--- config.mk ---
export PLATFORM = asap7
export DESIGN_NAME = mem_selftest
export DESIGN_NICKNAME = d
export VERILOG_FILES = /design/src/rtl/mem_selftest.sv
export SDC_FILE = /design/constraint.sdc
export NUM_CORES = 1
export LEC_CHECK = 0
export BUFFER_PORTS_ARGS = -buffer_cell BUFx2_ASAP7_75t_R
export CAP_MARGIN = 5
export CORE_ASPECT_RATIO = 0.7
export CORE_UTILIZATION = 40
export CORNER = BC
export DETAILED_ROUTE_END_ITERATION = 7
export PLACE_DENSITY_LB_ADDON = 0.2
export SLEW_MARGIN = 20
export SYNTH_ARGS = -nofsm -noshare
export SYNTH_HDL_FRONTEND = slang
export SYNTH_SLANG_ARGS = --single-unit
export TNS_END_PERCENT = 30
--- constraint.sdc ---
# times in ps, capacitances in fF
create_clock -name clk -period 250 [get_ports clk]
set_clock_uncertainty 10 [all_clocks]
set_input_delay 0 -clock clk [delete_from_list [all_inputs] [get_ports clk]]
set_output_delay 0 -clock clk [all_outputs]
set_load 1 [all_outputs]
--- src/rtl/mem_selftest.sv ---
// Memory self-test: fills an internal RAM with a Galois LFSR pattern, reads it
// back against the regenerated pattern and reports a saturating mismatch count.
module mem_selftest #(
  parameter int                    DATA_WIDTH = 8,
  parameter int                    ADDR_WIDTH = 4,
  parameter logic [DATA_WIDTH-1:0] SEED       = 8'hA5
) (
  input  logic                clk,
  input  logic                rst,
  input  logic                start,
  input  logic                inject_fault,
  output logic                busy,
  output logic                done,
  output logic                pass,
  output logic [ADDR_WIDTH:0] err_count
);

  localparam int DEPTH = 1 << ADDR_WIDTH;

  // Feedback masks for maximal-length right-shifting Galois LFSRs.
  function automatic logic [63:0] mask_for_width(input int w);
    logic [63:0] m;
    case (w)
      4:       m = 64'h0000_0000_0000_000C;
      5:       m = 64'h0000_0000_0000_0014;
      6:       m = 64'h0000_0000_0000_0030;
      7:       m = 64'h0000_0000_0000_0060;
      8:       m = 64'h0000_0000_0000_00B8;
      16:      m = 64'h0000_0000_0000_B400;
      32:      m = 64'h0000_0000_8020_0003;
      default: m = 64'h0000_0000_0000_00B8;
    endcase
    return m;
  endfunction

  localparam logic [DATA_WIDTH-1:0] LFSR_MASK = DATA_WIDTH'(mask_for_width(DATA_WIDTH));
  localparam logic [DATA_WIDTH-1:0] SEED_EFF  =
      (SEED == '0) ? {{(DATA_WIDTH-1){1'b0}}, 1'b1} : SEED;
  localparam logic [ADDR_WIDTH-1:0] LAST_ADDR = '1;
  localparam logic [ADDR_WIDTH:0]   ERR_MAX   = '1;
  localparam logic [ADDR_WIDTH-1:0] ADDR_ONE  = {{(ADDR_WIDTH-1){1'b0}}, 1'b1};
  localparam logic [ADDR_WIDTH:0]   ERR_ONE   = {{ADDR_WIDTH{1'b0}}, 1'b1};

  function automatic logic [DATA_WIDTH-1:0] lfsr_next(input logic [DATA_WIDTH-1:0] v);
    return (v >> 1) ^ (v[0] ? LFSR_MASK : '0);
  endfunction

  typedef enum logic [2:0] {
    IDLE  = 3'd0,
    WRITE = 3'd1,
    READ  = 3'd2,
    DRAIN = 3'd3,
    DONE  = 3'd4
  } state_t;

  state_t                  state_q, state_d;
  logic                    start_dly_q, start_dly_d;
  logic [ADDR_WIDTH-1:0]   addr_q, addr_d;
  logic [DATA_WIDTH-1:0]   lfsr_q, lfsr_d;
  logic [DATA_WIDTH-1:0]   exp_q, exp_d;
  logic                    rd_vld_q, rd_vld_d;
  logic                    mism_q, mism_d;
  logic [ADDR_WIDTH:0]     err_q, err_d;
  logic                    busy_q, busy_d;
  logic                    done_q, done_d;
  logic                    pass_q, pass_d;

  logic                    start_edge;
  logic                    mem_we;
  logic                    mem_re;
  logic [DATA_WIDTH-1:0]   mem_wdata;
  logic [DATA_WIDTH-1:0]   rd_data_q;
  logic [DATA_WIDTH-1:0]   mem [DEPTH];

  assign start_edge = start & ~start_dly_q;

  always_comb begin
    state_d     = state_q;
    start_dly_d = start;
    addr_d      = addr_q;
    lfsr_d      = lfsr_q;
    exp_d       = exp_q;
    rd_vld_d    = 1'b0;
    mism_d      = rd_vld_q && (rd_data_q != exp_q);
    err_d       = (mism_q && (err_q != ERR_MAX)) ? err_q + ERR_ONE : err_q;
    done_d      = done_q;
    pass_d      = pass_q;
    mem_we      = 1'b0;
    mem_re      = 1'b0;
    mem_wdata   = {lfsr_q[DATA_WIDTH-1:1], lfsr_q[0] ^ inject_fault};

    case (state_q)
      IDLE, DONE: begin
        // The last mismatch lands one edge after DONE is entered, so done and
        // pass are published on that edge from the final count.
        if ((state_q == DONE) && !done_q) begin
          done_d = 1'b1;
          pass_d = (err_d == '0);
        end
        if (start_edge) begin
          state_d = WRITE;
          addr_d  = '0;
          lfsr_d  = SEED_EFF;
          err_d   = '0;
          mism_d  = 1'b0;
          done_d  = 1'b0;
          pass_d  = 1'b0;
        end
      end
      WRITE: begin
        mem_we = 1'b1;
        lfsr_d = lfsr_next(lfsr_q);
        addr_d = addr_q + ADDR_ONE;
        if (addr_q == LAST_ADDR) begin
          addr_d  = '0;
          lfsr_d  = SEED_EFF;
          state_d = READ;
        end
      end
      READ: begin
        mem_re   = 1'b1;
        exp_d    = lfsr_q;
        rd_vld_d = 1'b1;
        lfsr_d   = lfsr_next(lfsr_q);
        addr_d   = addr_q + ADDR_ONE;
        if (addr_q == LAST_ADDR) begin
          addr_d  = '0;
          state_d = DRAIN;
        end
      end
      DRAIN: begin
        state_d = DONE;
      end
      default: begin
        state_d = IDLE;
      end
    endcase

    busy_d = (state_d == WRITE) || (state_d == READ) || (state_d == DRAIN);
  end

  always_ff @(posedge clk or posedge rst) begin
    if (rst) begin
      state_q     <= IDLE;
      start_dly_q <= 1'b0;
      addr_q      <= '0;
      lfsr_q      <= SEED_EFF;
      exp_q       <= '0;
      rd_vld_q    <= 1'b0;
      mism_q      <= 1'b0;
      err_q       <= '0;
      busy_q      <= 1'b0;
      done_q      <= 1'b0;
      pass_q      <= 1'b0;
    end else begin
      state_q     <= state_d;
      start_dly_q <= start_dly_d;
      addr_q      <= addr_d;
      lfsr_q      <= lfsr_d;
      exp_q       <= exp_d;
      rd_vld_q    <= rd_vld_d;
      mism_q      <= mism_d;
      err_q       <= err_d;
      busy_q      <= busy_d;
      done_q      <= done_d;
      pass_q      <= pass_d;
    end
  end

  // RAM is deliberately unreset: every run rewrites all words before reading.
  always_ff @(posedge clk) begin
    if (mem_we) mem[addr_q] <= mem_wdata;
    if (mem_re) rd_data_q <= mem[addr_q];
  end

  assign busy      = busy_q;
  assign done      = done_q;
  assign pass      = pass_q;
  assign err_count = err_q;

endmodule

; After elaboration in Yosys (flattened, before gate mapping)
; Memories as Yosys holds them, arrays and structs flattened. A register that Yosys moved wholly into a read port is not among the register bits.
; Cells that the tools add are included.
[totals]
regBits = 34
ramBits = 128
inputBits = 4
out_inout_bits = 8
elab_cells = 69
n_memories = 1
[classes]
add_sub_neg = 2
n_eq_ne = 11
muxes = 24
bitwise = 4
reduce_logical = 16
[mem_list]
columns = memory, words, word_bits, rd, rd_ports_with_merged_regs, write_ports, line
row1 = mem, 16, 8, 1, 1, 1, 73  ; logic [DATA_WIDTH-1:0] mem [DEPTH];
[op_table]
columns = op, count
row1 = $mux W8, 3
row2 = $pmux W8 S3, 1
row3 = $mux W5, 3
row4 = $eq A3 B2 Y1 const B, 4
row5 = $pmux W3 S4, 1
row6 = $mux W1, 10
row7 = $mux W3, 3
row8 = $mux W4, 2
row9 = $ne A8 B8 Y1, 1
row10 = $pmux W4 S2, 1
row11 = $xor A7 B8 Y8, 1
row12 = $eq A3 B1 Y1 const B, 2
row13 = $reduce_and A2 Y1, 3
row14 = $add A5 B1 Y5 const B, 1
row15 = $logic_not A5 Y1, 1
row16 = $ne A5 B5 Y1 const B, 1
row17 = $add A4 B1 Y4 const B, 1
row18 = $eq A4 B4 Y1 const B, 1
row19 = $reduce_bool A2 Y1, 2
row20 = $reduce_or A2 Y1, 2
row21 = $eq A3 B3 Y1 const B, 1
row22 = $logic_and A1 B1 Y1, 3
row23 = $logic_not A3 Y1, 1
row24 = $reduce_bool A3 Y1, 1
row25 = 6 further kinds, 7

; Logic depth before layout (Yosys ltp)
; Gate-level depths: netlist of the first run.
[logic_depth]
ltp_word = 7
ltp_mapped = 8

; Worst setup path before layout of the first run
; Ideal clock, no wire load.
[synth_timing]
path_kind = register to register
startpoint = register state_q[0]
endpoint = memory mem[3][1]
setup_time_ps = 15.0
t_arrival_ps = 180.6
t_required_ps = 225.0
path_slack_ps = 44.4
path_stages_with_launch = 6
path_buffers = 1
synth_period_minus_slack_ps = 205.6
cell_sequence = DFFASRHQNx1 INVx1 AND5x1 AND2x2 BUFx3 OA21x2
[synth_via]
elab_chain_cells = 4
[synth_lines]
columns = item, line
row1 = "start, declared", 56  ; state_t state_q, state_d;
row2 = "start signal, assigned", 156  ; state_q <= state_d;
row3 = $eq A3 B1 Y1, 92  ; case (state_q)
row4 = $mux W1, 92
row5 = $mux W1, 172  ; if (mem_we) mem[addr_q] <= mem_wdata;
row6 = $mux W1 (implied by the code), 172
row7 = "end, declared", 73
; No other way between the ends.

==> impl_metrics.ini, run 1 <==
[worst_setup_path]
startpoint = addr_q[1]$_DFFE_PP0P_
reg2reg_depth = 6
crit_arrival_ps = 286
r2r_end = rd_data_q[3]$_DFFE_PP_
r2r_start = addr_q[1]$_DFFE_PP0P_
required_ps = 296
cp-start-kind = flip-flop
path_class = flip-flop to flip-flop
critPathCapture = rd_data_q[3]$_DFFE_PP_
path_max_fanout = 65
ff2ff_setup_slack_ps = 10
cp-end-kind = flip-flop

[timing]
maxSlewHeadroom_pct = 55.1
worst_slew_pin_slew_ps = 144
rsz0062_at_grt = no
fmax_mhz = 4160
fin_setup_tns_ps = 0
timing.final.crit_share_pct = 96.1
layout_min_cycle_time_ps = 240
setup_violations = 0
hold_viol = 0
slew_viol_final = 0

[global_route]
grt_pass1_vias = 6484
grt_usage_pct = 8.50
grt_max_degree = 66
grt_pass1_wl_mm = 3.79
overflow = 0

[run_status]
outcome = finished clean

[floorplan]
rows = 53
dieArea_um2 = 372
core_area_um2 = 294
die_y_um = 16.4
fp.dieW_um = 22.6
initial_utilization_pct = 40.4
pin_count = 12

[power]
p_sw_share_pct = 36.2
powerDensity_nw_per_um2 = 42100
p_comb_share_pct = 42.0
netSwitchingPower_uw = 1960
p_int_uw = 3450
seqPwrFrac_pct = 39.0
clockPowerShare_pct = 19.0
finalPower_uw = 5420
p_leak_uw = 0.0794
peakVddDrop_v = 0.0128

[final_layout]
areaGrowthSynthToFinish_pct = 8.00
final_nets = 925
layout_common_cells = DFFHQNx1 (136), NAND2x1 (128), OA21x2 (80)
seq_area_um2 = 52.5
final_common_cell = DFFHQNx1
multiInputGateArea_um2 = 56.9
n_antenna_cell = 0
utilization_pct = 43.7
fillers = 1408
drive_above_1_share_pct = 33.5

[drt]
drc_errors = 0
viasPerCell = 7.41
vias = 7708
post_drt_wl_per_cell_um = 2.43
ant_nets = 0
drtIter0Drc = 192
firstDrtPassIters = 4
totalWireLength_mm = 2.53

[clock_network]
clkTransAtPathRegs_ps = 15
cts_sinks = 170
cts_buffers = 17
tritoncts = done
insertion_delay_ps = 65
h-tree-depth = 4
cts-root-buf = BUFx4
ctsResizeCount = 0
clk_path_buf_depth = 2

[hold_path]
hp-class = input port to asynchronous set/reset pin

[yosys]
yosysWarnings = 1
ys_seq_area_share_pct = 44.1
synth-seq-cells = 170
ys_types = 40
synth_area_um2 = 119
syn_avg_cell_area_um2 = 0.136
syn_inst = 878

[placed_design]
gp_congestion = 0.578
hpwl_mm = 1.74
io_buffer_count = 11

[job]
maxCapViolCount = 0
==> synth_stat cells (all sizes together) <==
| cell type | n | share of area [%] |
|---|---|---|
| AND5 | 3 | 0.29 |
| OA22 | 2 | 0.24 |
| AO32 | 1 | 0.098 |
| AOI22 | 4 | 0.49 |
| OAI22 | 3 | 0.37 |
| INV | 82 | 3.1 |
| AND3 | 45 | 3.3 |
| AND2 | 49 | 3.7 |
| DFFASRHQN | 34 | 11 |
| OR5 | 10 | 0.98 |
| DFFHQN | 136 | 33 |
| AOI21 | 76 | 7.4 |
| OA211 | 57 | 5.6 |
| OAI21 | 2 | 0.20 |
| OA21 | 80 | 6.9 |
| AO21 | 36 | 2.6 |
| XOR2 | 1 | 0.13 |
| AND4 | 5 | 0.43 |
| TIEHI | 1 | 0.037 |
| AOI211 | 3 | 0.44 |
| NOR2 | 15 | 1.2 |
| XNOR2 | 12 | 1.6 |
| AO22 | 1 | 0.11 |
| OR3 | 14 | 1.1 |
| NAND2 | 129 | 9.5 |
| BUF | 65 | 4.9 |
| OR2 | 12 | 1.1 |
==> cells by family (layout without fill, tap and decap cells) <==
kind of cell / Yosys count / in the layout / synth area share [%]
AOI/OAI and AO/OA: 265 / 265 / 24.5
xor gates and xnor gates: 13 / 13 / 1.75
DFF: 170 / 170 / 44.1
buffers and inverters: 147 / 170 / 8.01
and+or+nand+nor: 282 / 282 / 21.6
other: 1 / 34 / 0.0367
==> area by class of cell <==
type,count,area share (%)
multi-input cells,560,44.3
flip-flops and latches,170,40.9
clock buffers,22,3.91
repair buffers,56,3.79
inverters,82,2.90
well taps,106,2.40
tie cells,34,1.16
clock inverters,10,0.692
==> worst min path at each step <==
stage	cells after the start	startpoint	endpoint	slack (ps)
2_1_floorplan	0	start	start_dly_q$_DFF_PP0_	-20
3_3_place_gp	1	start	start_dly_q$_DFF_PP0_	-8
3_5_place_dp	1	start	start_dly_q$_DFF_PP0_	-7
4_1_cts	8	rst	exp_q[4]$_DFFE_PP0P_	4
5_1_grt	5	inject_fault	mem[13][0]$_DFFE_PP_	4
6_report	8	rst	err_count[2]$_DFF_PP0_	6
==> worst max-delay path, cell delays in order (launching register included) <==
cell and delay (ps):
DFFASRHQNx1 54, BUFx6f 29, AND2x2 40, AOI21x1 10, AO21x1 15, AO21x1 17, OA21x2 17
==> metrics by stage <==
stage | area, µm² | instances | hold WS [ps] | setup slack [ps]
2_1_floorplan | 121 | 911 | -20.0 | 44.4
3_3_place_gp | 122 | 993 | -7.54 | 17.6
3_5_place_dp | 122 | 993 | -7.45 | 14.3
4_1_cts | 129 | 1040 | 3.74 | 17.0
5_1_grt | 129 | 1040 | 4.30 | 2.99
6_report | 129 | 1040 | 6.15 | 9.87
==> flip-flops by register name, indices dropped and copies added, names as in the netlist <==
name and count:
exp_q 8, rd_vld_q 1, state_q 3, mism_q 1, busy 1, done 1
pass 1, err_count 5, addr_q 4, mem 128, rd_data_q 8, lfsr_q 8
start_dly_q 1
==> power by group through the flow <==
stage	sequential [µW]	combinational (µW)	clock (µW)
finish	2110	2270	1030
global placement	2150	2260	0
global route	2140	2390	1070
floorplan	2080	2080	0
detailed placement	2150	2270	0
CTS	2120	2280	1040
==> what timing repair did <==
item / in CTS / in global routing
endpoints found under the hold margin: 51 / 0
hold buffers: 15 / 0
setup buffers: 0 / 0
==> layer usage <==
metal	share of wire, %	GRT usage, %	wire length (µm)	vias to the layer above
M7	0	0	0	-
M6	0	0	0	0
M5	1.1	1.41	27	0
M4	8.5	3.12	214	28
M3	42	14.0	1050	341
M2	49	23.4	1240	4345
M1	-	-	-	2994
Power figures use the tool's default switching activity.
==> inputs of run 2 (changes only) <==
Settings changed: SETUP_SLACK_MARGIN set to 40.0, SLEW_MARGIN 20 to 15, TNS_END_PERCENT 30 to 100.
==> impl_metrics.ini, run 2 (synthesis gave the netlist of run 1 again) <==
[worst_setup_path]
crit_chain = BUFx3 > BUFx6f > NAND2x1 > OA211x2 > OR5x1 > OA21x2
cp-end-kind = flip-flop
cpMaxStageDelayCell = DFFASRHQNx1
crit_arrival_ps = 262
cp-start-kind = flip-flop
path_class = flip-flop to flip-flop
cp_num_buf_inv = 2
required_ps = 301
crit_family = compound AO/OA/AOI/OAI gates
path_max_fanout = 38
critical_path.max_stage_delay_ps = 44

[drt]
post_drt_wl_per_cell_um = 2.44
vias = 7876
ant_nets = 0
viasPerCell = 7.40
drc_errors = 0
totalWireLength_mm = 2.60
firstDrtPassIters = 4
drtIter0Drc = 206

[placed_design]
pre_cts_ws_ps = 14.3
gp_congestion = 0.578
io_buffer_count = 11
placed_area_um2 = 122
hpwl_mm = 1.74

[final_layout]
drive_above_1_share_pct = 36.8
seq_area_um2 = 52.5
multiInputGateArea_um2 = 58.1
areaGrowthSynthToFinish_pct = 11.1
regMostFlops = mem
layout_common_cells = DFFHQNx1 (136), NAND2x1 (123), OA21x2 (80)
final_nets = 950
largest_reg_flops = 128
utilization_pct = 44.9
final_common_cell = DFFHQNx1
design_area_um2 = 132
n_antenna_cell = 0
fillers = 1405

[clock_network]
clk_path_buf_depth = 2
clkTransAtPathRegs_ps = 15
cts-root-buf = BUFx4
cts_buffers = 17
h-tree-depth = 4
cts_sinks = 170
insertion_delay_ps = 66
tritoncts = done

[timing]
maxSlewHeadroom_pct = 64.1
rsz0062_at_grt = yes
finalWorstSetupSlack_ps = 39.0
fmax_mhz = 4740
setup_violations = 0
layout_min_cycle_time_ps = 211
slew_viol_final = 0
hold_viol = 0
fin_setup_tns_ps = 0
timing.final.crit_share_pct = 84.4
worst_slew_pin_slew_ps = 115

[run_status]
outcome = finished clean

[floorplan]
fp.dieW_um = 22.6
core_area_um2 = 294
die_y_um = 16.4
rows = 53
dieArea_um2 = 372
initial_utilization_pct = 40.4
pin_count = 12

[job]
maxCapViolCount = 0

[global_route]
overflow = 0
grt_usage_pct = 8.63
grt_pass1_wl_mm = 3.84
grt_max_degree = 39
grt_pass1_vias = 6515

[power]
powerDensity_nw_per_um2 = 41900
peakVddDrop_v = 0.0129
p_leak_uw = 0.0840
finalPower_uw = 5550

[hold_path]
hp-class = input port to asynchronous set/reset pin
## run 2: cell count changes in the layout (fill, tap and decap cells not counted), moves of 2 or more
cell and delta:
NOR2x1 -2, AND5x1 -2, AND3x2 +4, AND5x2 +2
BUFx6f +4, NAND2x1 -5, NOR2x2 +2, AND2x2 -3
AND2x4 +3, NAND2x2 +5, BUFx3 +19, AND3x1 -4
## run 2: worst paths after layout
check	from	end	slack, ps	depth (start not counted)
hold / removal	rst	err_count[3]$_DFF_PP0_	6	8
min in group clk	inject_fault	mem[13][0]$_DFFE_PP_	7	5
max in group asynchronous	rst	lfsr_q[0]$_DFFE_PP1P_	170	8
setup reg to reg	addr_q[1]$_DFFE_PP0P_	rd_data_q[1]$_DFFE_PP_	39	6
hold reg to reg	mem[13][2]$_DFFE_PP_	mem[13][2]$_DFFE_PP_	25	1
setup / recovery	addr_q[1]$_DFFE_PP0P_	rd_data_q[1]$_DFFE_PP_	39	6
## run 2: final cells by class
cell class | count | area share (%)
Tie cell | 34 | 1.12
Clock inverter | 10 | 0.672
Sequential cell | 170 | 39.7
Tap cell | 106 | 2.34
Multi-Input combinational cell | 561 | 44.0
Timing Repair Buffer | 80 | 5.55
Clock buffer | 22 | 3.80
Inverter | 82 | 2.83
## run 2: layer usage
layer / vias up / global-route usage [%] / routed length (µm)
M1: 3045 / - / -
M2: 4459 / 23.8 / 1270
M3: 341 / 14.2 / 1080
M4: 31 / 3.17 / 216
M5: 0 / 1.41 / 28
M6: 0 / 0 / 0
M7: - / 0 / 0
## run 2: worst register-to-register path: stages (launching register included)
cell and delay, ps:
DFFASRHQNx1 44, BUFx3 19, BUFx6f 23, NAND2x1 21, OA211x2 28, OR5x1 40, OA21x2 22
## run 2: power by group
part           internal [µW]  switching (µW)  total [µW]
Sequential              1790             321        2110
Combinational           1150            1260        2410
Clock                    599             433        1030
Total                   3530            2020        5550
## run 2: what timing repair did
action	in CTS	in global routing
endpoints found under the hold margin	51	0
setup buffers	6	17
gates cloned	1	1
setup endpoints to repair	94	56
hold buffers	15	0
gates resized for setup	15	15
pin swaps	1	3
## run 2: metrics by stage
stage                     std cells  hold WS, ps
after floorplan                 911        -20.0
after global placement          993        -7.54
after detailed placement        993        -7.45
after CTS                      1047         3.74
after global routing           1065         4.33
final                          1065         5.89
==> inputs of run 3 (changes only) <==
Clock period 250 ps to 200 ps, I/O delays scaled along.
==> impl_metrics.ini, run 3 (synthesis gave the netlist of run 1 again) <==
[timing]
maxSlewHeadroom_pct = 78.7
timing.final.crit_share_pct = 99.9
layout_min_cycle_time_ps = 200
slew_viol_final = 0
rsz0062_at_grt = yes
hold_slack_ps = 5.63
worst_slew_pin_slew_ps = 68.2
fmax_mhz = 5000
setup_violations = 0
hold_viol = 0

[worst_setup_path]
crit_arrival_ps = 244
path_class = flip-flop to flip-flop
path_max_fanout = 8
required_ps = 244
cp-end-kind = flip-flop
cp-start-kind = flip-flop

[clock_network]
cts-root-buf = BUFx4
cts_buffers = 17
insertion_delay_ps = 65
clkTransAtPathRegs_ps = 13
clk_path_buf_depth = 2
tritoncts = done
cts_sinks = 170
h-tree-depth = 4

[job]
maxCapViolCount = 0

[drt]
post_drt_wl_per_cell_um = 2.38
drtIter0Drc = 170
totalWireLength_mm = 2.71
firstDrtPassIters = 4
drc_errors = 0
vias = 8379
viasPerCell = 7.37
ant_nets = 0

[global_route]
grt_max_degree = 29
grt_usage_pct = 8.97
overflow = 0
grt_pass1_vias = 7256
grt_pass1_wl_mm = 4.06

[final_layout]
regMostFlops = mem
fillers = 1476
areaGrowthSynthToFinish_pct = 20.1
drive_above_1_share_pct = 42.6
final_nets = 1022
n_antenna_cell = 0
layout_common_cells = DFFHQNx1 (136), NAND2x1 (111), OA21x2 (80)
largest_reg_flops = 128
design_area_um2 = 143
utilization_pct = 48.6
final_common_cell = DFFHQNx1
layout.cells.non_filler = 1137

[power]
powerDensity_nw_per_um2 = 52100
peakVddDrop_v = 0.0169
p_leak_uw = 0.0976
finalPower_uw = 7450

[hold_path]
hp-class = input port to asynchronous set/reset pin

[placed_design]
io_buffer_count = 11
gp_congestion = 0.591
hpwl_mm = 1.81
place_inst = 1029
placed_area_um2 = 127

[floorplan]
pin_count = 12
dieArea_um2 = 372
rows = 53
core_area_um2 = 294
initial_utilization_pct = 40.4
die_y_um = 16.4
fp.dieW_um = 22.6

[run_status]
outcome = finished clean
-- run 3: final timing paths --
path / from / end / slack [ps] / depth (start not counted)
worst max-delay path: state_q[2]$_DFF_PP0_ / mem[13][3]$_DFFE_PP_ / 0.2 / 6
worst min-delay path: rst / exp_q[0]$_DFFE_PP0P_ / 6 / 8
worst max register to register: state_q[2]$_DFF_PP0_ / mem[13][3]$_DFFE_PP_ / 0.2 / 6
worst min register to register: mem[13][1]$_DFFE_PP_ / mem[13][1]$_DFFE_PP_ / 25 / 1
max in group asynchronous: rst / lfsr_q[2]$_DFFE_PP1P_ / 116 / 8
min in group clk: inject_fault / mem[4][0]$_DFFE_PP_ / 8 / 5
-- run 3: routing by layer --
layer	track usage (%)	routed length [µm]
M7	0	0
M2	23.9	1270
M4	2.63	220
M5	1.99	37
M6	0	0
M3	15.6	1180
-- run 3: critical path, cell delays in order, from the launching register on --
cell and delay [ps]:
DFFASRHQNx1 57, INVx3 9, OR5x1 35, BUFx6f 17, OR2x4 30, BUFx6f 17, AOI21x1 9
-- run 3: timing repair --
action                                  in CTS  in global routing
cloned                                       7                  5
endpoints found under the setup margin     170                172
setup buffers                               26                 23
hold endpoints to repair                    74                  0
hold buffers                                15                  0
gates resized for setup                     36                 44
pin swaps                                   27                 31
-- run 3: power by group --
group	switching, µW	internal, µW
Sequential	408	2230
Combinational	1760	1830
Clock	519	694
-- run 3: stage by stage --
step	setup TNS (ps)	setup slack, ps
after floorplan	-1.67	-0.838
after global placement	-35.6	-7.31
after detailed placement	-24.7	-4.00
after CTS	0	3.70
after global routing	-76.4	-3.45
final	0	0.176
-- run 3: layout make-up --
type                            instances  area [µm²]  share of cell area [%]
Clock buffer                           24        4.81                    3.36
Multi-Input combinational cell        565        60.1                    42.0
Tie cell                               34        1.49                    1.04
Inverter                               82        3.89                    2.72
Timing Repair Buffer                  148        16.4                    11.5
Sequential cell                       170        52.5                    36.7
Tap cell                              106        3.09                    2.16
Clock inverter                          8       0.685                   0.479
